$ cat config.mk
export PLATFORM = asap7
export DESIGN_NAME = phy_frame_reader
export DESIGN_NICKNAME = d
export VERILOG_FILES = /design/src/rtl/phy_frame_reader.sv
export SDC_FILE = /design/constraint.sdc
export NUM_CORES = 1
export LEC_CHECK = 0
export ABC_CLOCK_PERIOD_IN_PS = 810
export BUFFER_PORTS_ARGS = -buffer_cell BUFx3_ASAP7_75t_R
export CAP_MARGIN = 15
export CORE_AREA = 2.5 2.5 20.4 20.6
export CORNER = TC
export DETAILED_ROUTE_END_ITERATION = 16
export DIE_AREA = 0 0 22.9 23.1
export GPL_TIMING_DRIVEN = 0
export PLACE_DENSITY = 0.67
export SLEW_MARGIN = 20
export SYNTH_ARGS = -nofsm -noshare
export SYNTH_HDL_FRONTEND = slang
export SYNTH_SLANG_ARGS = --single-unit
$ cat constraint.sdc
# times in ps, capacitances in fF
create_clock -name clk -period 810 [get_ports clk]
set_input_delay 162 -clock clk [delete_from_list [all_inputs] [get_ports clk]]
set_output_delay 162 -clock clk [all_outputs]
set_load 2 [all_outputs]
$ cat src/rtl/phy_frame_reader.sv
// Read side of the ADC ping-pong buffer: after each frame, walks vchn 0..3,
// reads every stored word and streams one framed packet through a skid FIFO.
module phy_frame_reader #(
  parameter int         RD_LAT     = 1,
  parameter int         FIFO_DEPTH = 4,
  parameter logic [7:0] SYNC_WORD  = 8'hA5
) (
  input  logic        clk,
  input  logic        rst_n,
  input  logic        i_enable,
  input  logic        i_frame_ready,
  input  logic [15:0] i_out_size,
  output logic [1:0]  o_rd_vchn,
  input  logic [7:0]  i_data_count,
  output logic [7:0]  o_rd_addr,
  input  logic [31:0] i_rd_data,
  output logic [31:0] o_out_data,
  output logic        o_out_vld,
  input  logic        i_out_rdy,
  output logic        o_out_sop,
  output logic        o_out_eop,
  output logic        o_busy,
  output logic        o_overrun,
  output logic [7:0]  o_frame_cnt
);
  localparam int PTR_W = (FIFO_DEPTH > 1) ? $clog2(FIFO_DEPTH) : 1;
  localparam int CNT_W = $clog2(FIFO_DEPTH + 1);

  typedef enum logic [2:0] {IDLE, FHDR, CHDR, DATA, WAIT} state_t;
  state_t state;

  logic        frame_ready_q;
  logic [7:0]  seq_cnt;
  logic [7:0]  seq_q;
  logic [7:0]  count_q;
  logic [15:0] out_size_q;
  logic [1:0]  ch;

  logic [CNT_W-1:0] fifo_cnt;
  logic [PTR_W-1:0] wr_ptr;
  logic [PTR_W-1:0] rd_ptr;
  logic [31:0]      fifo_data [FIFO_DEPTH];
  logic             fifo_sop  [FIFO_DEPTH];
  logic             fifo_eop  [FIFO_DEPTH];

  logic        vld_p0, vld_p1;
  logic        hdr_p0, hdr_p1;
  logic        sop_p0, sop_p1;
  logic        eop_p0, eop_p1;
  logic [31:0] word_p0, word_p1;

  logic [CNT_W-1:0] in_flight;
  logic             credit, issue, start, chan_done, last_rd;
  logic             push, pop, push_hdr, push_sop, push_eop;
  logic [31:0]      push_word, hdr_word;

  function automatic logic [PTR_W-1:0] ptr_inc(input logic [PTR_W-1:0] p);
    return (p == PTR_W'(FIFO_DEPTH - 1)) ? '0 : p + 1'b1;
  endfunction

  // Credit counts words already in the FIFO plus reads still in the delay line,
  // so a slot is always free when a tagged word reaches the FIFO.
  assign in_flight = CNT_W'(vld_p0) + ((RD_LAT == 2) ? CNT_W'(vld_p1) : CNT_W'(0));
  assign credit    = (fifo_cnt + in_flight) < CNT_W'(FIFO_DEPTH);
  assign issue     = credit && ((state == FHDR) || (state == CHDR) || (state == DATA));
  assign start     = i_frame_ready && !frame_ready_q && i_enable && (state == IDLE);
  assign last_rd   = (o_rd_addr == count_q - 8'd1);
  assign chan_done = ((state == CHDR) && (i_data_count == 8'd0)) ||
                     ((state == DATA) && last_rd);
  assign hdr_word  = (state == FHDR) ? {SYNC_WORD, seq_q, out_size_q}
                                     : {8'hC0, 6'd0, ch, 8'd0, i_data_count};

  assign push      = (RD_LAT == 2) ? vld_p1  : vld_p0;
  assign push_hdr  = (RD_LAT == 2) ? hdr_p1  : hdr_p0;
  assign push_sop  = (RD_LAT == 2) ? sop_p1  : sop_p0;
  assign push_eop  = (RD_LAT == 2) ? eop_p1  : eop_p0;
  assign push_word = (RD_LAT == 2) ? word_p1 : word_p0;

  assign pop        = o_out_vld && i_out_rdy;
  assign o_out_vld  = (fifo_cnt != '0);
  assign o_out_data = o_out_vld ? fifo_data[rd_ptr] : 32'd0;
  assign o_out_sop  = o_out_vld && fifo_sop[rd_ptr];
  assign o_out_eop  = o_out_vld && fifo_eop[rd_ptr];

  // Stage p0: tag and header word captured at issue time
  always_ff @(posedge clk) begin
    hdr_p0  <= (state != DATA);
    sop_p0  <= (state == FHDR);
    eop_p0  <= chan_done && (ch == 2'd3);
    word_p0 <= hdr_word;
    // Stage p1: second delay slot, selected only for a two-cycle read port
    hdr_p1  <= hdr_p0;
    sop_p1  <= sop_p0;
    eop_p1  <= eop_p0;
    word_p1 <= word_p0;
    if (push) begin
      fifo_data[wr_ptr] <= push_hdr ? push_word : i_rd_data;
      fifo_sop[wr_ptr]  <= push_sop;
      fifo_eop[wr_ptr]  <= push_eop;
    end
    if (start) begin
      out_size_q <= i_out_size;
      seq_q      <= seq_cnt;
    end
    if ((state == CHDR) && credit) count_q <= i_data_count;
  end

  always_ff @(posedge clk or negedge rst_n) begin
    if (!rst_n) begin
      state         <= IDLE;
      frame_ready_q <= 1'b0;
      seq_cnt       <= 8'd0;
      ch            <= 2'd0;
      o_rd_vchn     <= 2'd0;
      o_rd_addr     <= 8'd0;
      o_busy        <= 1'b0;
      o_overrun     <= 1'b0;
      o_frame_cnt   <= 8'd0;
      vld_p0        <= 1'b0;
      vld_p1        <= 1'b0;
      wr_ptr        <= '0;
      rd_ptr        <= '0;
      fifo_cnt      <= '0;
    end else begin
      frame_ready_q <= i_frame_ready;
      o_overrun     <= frame_ready_q && !i_frame_ready && o_busy;
      vld_p0        <= issue;
      vld_p1        <= vld_p0;
      if (push) wr_ptr <= ptr_inc(wr_ptr);
      if (pop)  rd_ptr <= ptr_inc(rd_ptr);
      fifo_cnt <= fifo_cnt + CNT_W'(push) - CNT_W'(pop);
      if (pop && o_out_eop) begin
        o_frame_cnt <= o_frame_cnt + 8'd1;
        o_busy      <= 1'b0;
      end
      case (state)
        IDLE: if (start) begin
          seq_cnt   <= seq_cnt + 8'd1;
          ch        <= 2'd0;
          o_rd_vchn <= 2'd0;
          o_busy    <= 1'b1;
          state     <= FHDR;
        end
        FHDR: if (credit) state <= CHDR;
        CHDR: if (credit) begin
          o_rd_addr <= 8'd0;
          state     <= DATA;
        end
        DATA: if (credit) o_rd_addr <= o_rd_addr + 8'd1;
        WAIT: if (pop && o_out_eop) state <= IDLE;
        default: state <= IDLE;
      endcase
      // Channel advance is folded into the final issue of each channel so the
      // stream has no bubble between channels.
      if (credit && chan_done) begin
        if (ch == 2'd3) begin
          state <= WAIT;
        end else begin
          ch        <= ch + 2'd1;
          o_rd_vchn <= ch + 2'd1;
          state     <= CHDR;
        end
      end
    end
  end
endmodule

==> results by stage, run 1 <==
Routing:
- The detail route stage leaves a number of antenna-violating nets equal to 0.
- Dividing the detail-routed wire length by the instance count gives 2.33 µm.
- The first detailed-routing pass took 4 iterations.
- The number of DRC markers after the initial detailed-route iteration is 241.
- The wire length after detailed routing is 3540 µm.
- After detailed routing, the number of vias per cell comes to 7.01.
- The routed layout has roughly 11000 vias.
- After detailed routing, the number of remaining DRC violations is 0.

Worst setup path:
- The worst path buffer plus inverter count is 4.
- STA puts the critical path data required time at 648 ps.
- On the critical path the largest part of the delay comes from buffers and inverters.
- The launching point of the worst reg2reg path is rd_ptr[1].
- The worst setup path is captured at an output pin.
- For this design, the slowest cell found on the critical path is DFFASRHQNx1_ASAP7_75t_R.
- The critical path starts at rd_ptr[0].
- Data arrives at the worst endpoint at 382 ps.
- The critical path goes through BUFx3 -> BUFx2 -> BUFx2 -> OA211x2 -> OA21x2 -> BUFx3.
- The longest individual stage delay on the worst path is 71 ps.
- The kind of start point of the critical path is a flip-flop.
- The maximum fanout encountered on the critical timing path is 10.
- The worst setup path is of the reg2out kind.

Timing:
- The final worst-path cycle share is 0.671.
- The sum of negative setup slack is 0 ps.
- The final setup violation count is 0.
- The count of endpoints failing hold in the final timing report came to 0.
- The clock period minus worst slack is 544 ps.
- For the pin with the worst max-slew slack, the measured transition is around 150 ps.
- Measured against its own limit, the worst slew margin works out to 0.529.
- For the final database, setup skew stands at 9.01 ps.
- The number of pins exceeding their max-slew limit in the final report was 0.
- The top achievable clock speed is approximately 1.8 GHz.
- Setup repair after global routing left no endpoint under its margin.

Layout:
- After the last flow step, the layout net total stands at 1430.
- The ratio of cells with drive above 1 in the final layout is 0.402.
- 0 antenna diodes ended up in the layout.
- For this run, the number of standard cells in the final layout without fillers is 1521.
- The layout has 1794 filler cells.
- The signed area change from the synthesized netlist to the final layout is 14.9%.
- In the layout the commonest cells are 196 x DFFHQNx1_ASAP7_75t_R, 151 x NAND2x1_ASAP7_75t_R, 134 x OA21x2_ASAP7_75t_R, 116 x BUFx3_ASAP7_75t_R, 108 x INVx1_ASAP7_75t_R.
- Leaving out fill and tap cells, the most frequent cell in the layout is DFFHQNx1_ASAP7_75t_R.

Min path:
- The worst hold path class is reg2reg.
- In this run the most critical hold path is launched from seq_q[1].

CTS:
- The clock net sink count is 238.
- Once the clock tree was built, the resizer swapped 0 gates to a different size.
- The TritonCTS clock tree is built.
- CTS built an H-tree with a depth of 1.
- In this run the deepest clock path goes through 3 buffers.
- The total CTS buffers is 29.
- The quantity of hold-fixing buffers added after cts is 0.
- The root buffer cell chosen for the clock tree is BUFx4_ASAP7_75t_R.
- The later pin in the worst-skew pair is clocked with a latency of 103 ps.
- The clock-pin slew on the worst setup and hold paths is 16 ps.
- After clock tree synthesis, the setup repair step added 0 buffers.

Synth:
- The share of the synthesized area in the top cell type is 0.362.
- By area the synthesized netlist is led by DFFHQNx1_ASAP7_75t_R 36%, DFFASRHQNx1_ASAP7_75t_R 10%, OA21x2_ASAP7_75t_R 8.7%.
- For this run, the number of Yosys warnings is 1.
- The average instance area after synthesis is approximately 0.13 µm².
- The number of instances in the synthesized netlist is 1182.
- After synthesis, the netlist uses 33 different library cells.
- The proportion of synthesized chip area in sequential cells is 0.463.
- The post-synth design cell area is about 160 µm².
- The synthesized design spends more area on one cell type than any other, namely DFFHQNx1_ASAP7_75t_R.
- The number of synthesized register bits is 238.

Floorplan:
- The floorplan has between 60 and 70 rows.
- The x dimension of the die is between 20 and 25 µm.
- The total die area is 529 µm².
- The initial utilization of the core area, before any placement, comes to 0.497.
- 116 I/O pins were placed.
- The core region is 318 µm².
- The die is 23.1 µm tall.

Power:
- The power density relative to cell area is 10800 mW/mm².
- The peak ir drop on the vdd network is 0.00277 V.
- The post-layout total power is 1970 µW.
- The leakage power total is ~0.15 µW.

Place:
- Buffers placed on the I/O ports in this run total 115.
- The number of placed instances with taps included is 1470.
- The total half-perimeter wirelength after legalization and detailed placement is 2640 µm.
- The placer's final routability congestion estimate is 0.556.

Global route:
- The first global-routing pass estimated 5360 µm of wire.
- The via count of the first global-routing pass is between 9000 and 10000.
- Entering global routing, the biggest net connects 43 pins.
- The leftover overflow at the end of global routing is 0.
- In the global route stage, overall resource usage came out at 0.0789.

Outcome:
- The flow ran to the end, and the final reports show no timing, DRC or antenna violations.

Flow run:
- The max-capacitance violation count is 0.
-- final timing paths --
path / cells after the start / end / slack, ps
max in group asynchronous: 1 / o_frame_cnt[6] / 693
min in group asynchronous: 1 / o_rd_addr[3] / 70
worst min register to register: 1 / seq_q[1] / 53
worst min-delay path: 1 / seq_q[1] / 53
worst max register to register: 8 / o_frame_cnt[7] / 442
worst max-delay path: 6 / o_out_data[30] / 266
-- metrics by stage --
| stage | worst slack, ps | hold slack [ps] | instance area, µm² | utilization |
|---|---|---|---|---|
| global route | 253 | 52.5 | 181 | 0.571 |
| finish | 266 | 52.9 | 181 | 0.571 |
| floorplan | 418 | 50.7 | 160 | - |
| detailed placement | 374 | 53.5 | 174 | 0.546 |
| CTS | 265 | 53.6 | 181 | 0.571 |
| global placement | 376 | 53.6 | 174 | 0.546 |
-- cells by family after synthesis --
| logic type | share of synthesized area |
|---|---|
| compound gates | 0.223 |
| xor+xnor | 0.0297 |
| buf+inv | 0.0690 |
| flops | 0.463 |
| other cells | 0.000277 |
| simple gates | 0.215 |
-- sequential cells by signal, indices dropped and copies added, names as in the netlist, 2 cells and up --
name         cells
push_word       26
o_rd_vchn        2
o_rd_addr        8
state            3
out_size_q      16
rd_ptr           2
o_frame_cnt      8
seq_q            8
seq_cnt          8
fifo_sop         4
count_q          8
ch               2
fifo_cnt         3
fifo_data      128
fifo_eop         4
wr_ptr           2
-- layer usage --
metal / track usage / vias to the layer above / part of all wire / routed length (µm)
M7: 0 / - / 0 / 0
M6: 0 / 0 / 0 / 0
M5: 0.0245 / 2 / 0.051 / 180
M4: 0.0238 / 123 / 0.092 / 326
M3: 0.161 / 500 / 0.48 / 1690
M2: 0.173 / 5841 / 0.38 / 1350
M1: - / 4199 / - / -
-- synth_stat cells --
master,number
AND3x1_ASAP7_75t_R,18
OA33x2_ASAP7_75t_R,1
AO22x1_ASAP7_75t_R,2
AO21x2_ASAP7_75t_R,1
NOR2x1_ASAP7_75t_R,96
AND4x1_ASAP7_75t_R,5
AOI211x1_ASAP7_75t_R,2
DFFASRHQNx1_ASAP7_75t_R,42
OAI21x1_ASAP7_75t_R,12
AND5x1_ASAP7_75t_R,1
AO21x1_ASAP7_75t_R,106
XNOR2x2_ASAP7_75t_R,16
OR5x1_ASAP7_75t_R,1
BUFx6f_ASAP7_75t_R,2
AOI21x1_ASAP7_75t_R,13
AO31x2_ASAP7_75t_R,1
XOR2x2_ASAP7_75t_R,11
INVx1_ASAP7_75t_R,107
AND2x2_ASAP7_75t_R,49
XNOR2x1_ASAP7_75t_R,2
NAND2x1_ASAP7_75t_R,151
OAI22x1_ASAP7_75t_R,1
OR4x1_ASAP7_75t_R,8
NAND2x2_ASAP7_75t_R,1
OR3x1_ASAP7_75t_R,22
DFFHQNx1_ASAP7_75t_R,196
OA21x2_ASAP7_75t_R,134
TIEHIx1_ASAP7_75t_R,1
BUFx3_ASAP7_75t_R,1
OA211x2_ASAP7_75t_R,70
OR2x2_ASAP7_75t_R,26
BUFx2_ASAP7_75t_R,80
NAND3x1_ASAP7_75t_R,3
-- where the power goes --
| part | switching, µW | total [µW] | internal (µW) |
|---|---|---|---|
| Clock | 127 | 303 | 176 |
| Sequential | 98.9 | 702 | 603 |
| Combinational | 446 | 962 | 516 |
-- layout make-up --
type / count / area (µm²) / area share
Multi-Input combinational cell: 753 / 73.8 / 0.407
Tap cell: 132 / 3.85 / 0.0212
Inverter: 107 / 4.68 / 0.0258
Clock inverter: 3 / 0.233 / 0.00129
Tie cell: 42 / 1.84 / 0.0101
Timing Repair Buffer: 115 / 10.1 / 0.0555
Sequential cell: 238 / 73.1 / 0.403
Clock buffer: 48 / 7.60 / 0.0419
Buffer: 83 / 6.21 / 0.0342
No activity file was read; power rests on OpenSTA's default activity.
==> inputs of run 2 (changes only) <==
- ABC_CLOCK_PERIOD_IN_PS: 810 -> 510
- clock period: 810 -> 510 ps (I/O delays scaled with it)
==> results by stage, run 2 (same netlist as run 1, synthesis figures left out) <==
Outcome:
- Result of the run: finished clean (unchanged).

Routing:
- The wire length per cell was 2.33 µm (about the same).
- The wire length after detailed routing is 3540 µm (unchanged).
- The number of DRC markers after the initial detailed-route iteration is 227 (was 241).
- The ratio of routed vias to standard cells is 7.00 (was 7.01).
- The iteration count of the initial detailed-routing pass was 4 (unchanged).
- The DRC violations left is 0 (unchanged).
- The final antenna-violating net count came to 0 (unchanged).
- The number of vias in the routed layout is 10700 (about the same).

Timing:
- The final setup violation count is 0 (unchanged).
- The top achievable clock speed is approximately 2.1 GHz.
- The clock period could shrink to 482 ps.
- The minimum setup slack in the final design was 28.3 ps (was 266 ps).
- The final worst hold slack was 9.60 ps (was 52.9 ps).
- The count of endpoints failing hold in the final timing report came to 0 (unchanged).
- Dividing the final minimum period by the clock period gives 0.945.
- The sum of negative setup slack was 0 ps (unchanged).
- The slew of the pin with the lowest slew margin is 152 ps (was 151 ps).
- The number of pins exceeding their max-slew limit in the final report is 0 (unchanged).
- The tightest slew margin relative to the limit is 0.524 (was 0.529).
- RSZ-0062 raised after global routing: false (unchanged).
- The clock skew after layout is 9.22 ps (was 9.01 ps).

Power:
- The fraction of power consumed by the clock network came to 0.154 (about the same).
- The leakage power total is 0.151 µW (about the same).
- The internal power is 2060 µW (was 1290 µW).
- The fraction of power consumed by sequential logic is 0.357 (about the same).
- The switching power share of the total was 0.342 (about the same).
- The combinational cell fraction of total power is 0.489 (about the same).
- The net switching component of the power is 1070 µW (was 672 µW).
- The peak ir drop on the vdd network is 0.00439 V (was 0.00277 V).
- The power density relative to cell area is 17200 mW/mm² (was 10800 mW/mm²).

Worst setup path:
- The sort of element at the end of the critical path is an output pin (unchanged).
- The critical path's slowest cell is DFFASRHQNx1_ASAP7_75t_R (unchanged).
- The worst path buffer plus inverter count is 4 (unchanged).
- The maximum fanout encountered on the critical timing path is 10 (unchanged).
- The arrival time at the worst endpoint is 380 ps (was 382 ps).
- The longest individual stage delay on the worst path was 71 ps (about the same).
- The classification of the worst setup path is reg2out (unchanged).
- Cell-by-cell listing of the critical path: BUFx3 -> BUFx2 -> BUFx2 -> OA211x2 -> OA21x2 -> BUFx3 (unchanged).
- The kind of start point of the critical path is a flip-flop (unchanged).
- The top cell family by delay on the critical path is buffers and inverters (unchanged).
- The worst-case register-to-register setup slack is 142 ps (was 442 ps).
- The required time reported for the critical path endpoint is 408 ps (was 648 ps).

CTS:
- The clock network latency to the later pin of the worst-skew pair came to 103 ps (about the same).
- The number of levels in the clock H-tree is 1 (unchanged).
- The TritonCTS clock tree is built (unchanged).
- The post-cts gate resize count is 0 (unchanged).
- The total CTS buffers is 29 (unchanged).
- The clock-pin slew on the worst setup and hold paths is 17 ps (was 16 ps).
- The largest buffer count on any clock path is 3 (unchanged).
- The clock net sink count came to 238 (unchanged).
- The root buffer cell is BUFx4_ASAP7_75t_R (unchanged).

Place:
- The pre-CTS worst setup slack came to 134 ps (was 374 ps).
- The placer's final routability congestion estimate is 0.556 (unchanged).
- The total half-perimeter wirelength after legalization and detailed placement came to 2640 µm (unchanged).
- The count of input and output buffers is 115 (unchanged).

Global route:
- The total routing usage reported by global routing is 0.0789 (about the same).
- The leftover overflow at the end of global routing is 0 (unchanged).
- The via count of the first global-routing pass is 9831 (was 9827).
- The first-pass GRT wire length is 5360 µm (about the same).
- The pin count of the biggest net entering global routing was 43 (unchanged).

Flow run:
- The max-capacitance violation count is 0 (unchanged).

Layout:
- The register ranked first by flip-flop count is fifo_data (unchanged).
- The antenna diode count was 0 (unchanged).
- The count of fill cells added during filler insertion is 1794 (unchanged).
- The most frequent standard cell in the layout excluding fill and tap cells is DFFHQNx1_ASAP7_75t_R (unchanged).
- The combined area of the multi-input logic cells came to 73.8 µm² (unchanged).
- The number of nets in the layout is 1431 (was 1430).
- The register cell area after layout is 73.1 µm² (unchanged).
- The utilization after layout is 0.571 (about the same).
- Top library cells by usage in the layout, fill and taps aside: 196 x DFFHQNx1_ASAP7_75t_R, 151 x NAND2x1_ASAP7_75t_R, 134 x OA21x2_ASAP7_75t_R, 116 x BUFx3_ASAP7_75t_R, 108 x INVx1_ASAP7_75t_R (unchanged).
- The ratio of cells with drive above 1 in the final layout is 0.402 (about the same).
- The signed area change from the synthesized netlist to the final layout is 15.0% (was 14.9%).
- The flip-flop count of the largest register, all copies and words added was 128 (unchanged).

Floorplan:
- The number of standard-cell rows in the floorplan is 66 (unchanged).
- The initial core utilization is 0.497 (unchanged).
- The count of pins on the block boundary is 116 (unchanged).
- The x dimension of the die is 22.9 µm (unchanged).
- The total die area came to 529 µm² (unchanged).
- The area of the core was 318 µm² (unchanged).
- The floorplan die height is 23.1 µm (unchanged).

Min path:
- The worst hold path class is in2async (was reg2reg).
## run 2: changes by cell type in the layout (fill, tap and decap cells not counted), sizes merged
| cell | previous run | this run |
|---|---|---|
| BUF | 246 | 247 |
## run 2: cell type report
class	count	share of cell area
flip-flops and latches	238	0.403
inverters	107	0.0258
plain buffers	83	0.0342
tie cells	42	0.0101
well taps	132	0.0212
clock inverters	3	0.00129
clock buffers	48	0.0419
multi-input cells	753	0.407
repair buffers	116	0.0559
## run 2: what timing repair did
action,4_1_cts,5_1_grt
endpoints found under the hold margin,1,0
hold buffers,1,0
setup buffers,0,0
## run 2: worst paths after layout
check / start / endpoint / cells after the start
setup / recovery: rd_ptr[0] / o_out_data[30] / 6
hold / removal: rst_n / o_rd_addr[3] / 1
setup reg to reg: rd_ptr[1] / o_frame_cnt[7] / 8
hold reg to reg: seq_q[1] / seq_q[1] / 1
max in group asynchronous: rst_n / o_frame_cnt[6] / 1
min in group clk: i_frame_ready / frame_ready_q / 2
## run 2: metrics by stage
stage	cells	power [µW]	area (µm²)
finish	1522	3120	181
floorplan	1223	2330	160
CTS	1522	3140	181
global route	1522	3240	181
global placement	1470	2660	174
detailed placement	1470	2670	174
## run 2: power by group through the flow
stage / Sequential, µW / Clock [µW] / Combinational (µW)
after floorplan: 1120 / 0 / 1210
after global placement: 1130 / 0 / 1530
after detailed placement: 1130 / 0 / 1540
after CTS: 1120 / 484 / 1540
after global routing: 1130 / 503 / 1610
final: 1120 / 481 / 1530
## run 2: layer usage
metal | routed length [µm] | track usage | vias up
M1 | - | - | 4201
M2 | 1340 | 0.173 | 5819
M3 | 1690 | 0.162 | 505
M4 | 339 | 0.0237 | 123
M5 | 179 | 0.0245 | 2
M6 | 0 | 0 | 0
M7 | 0 | 0 | -
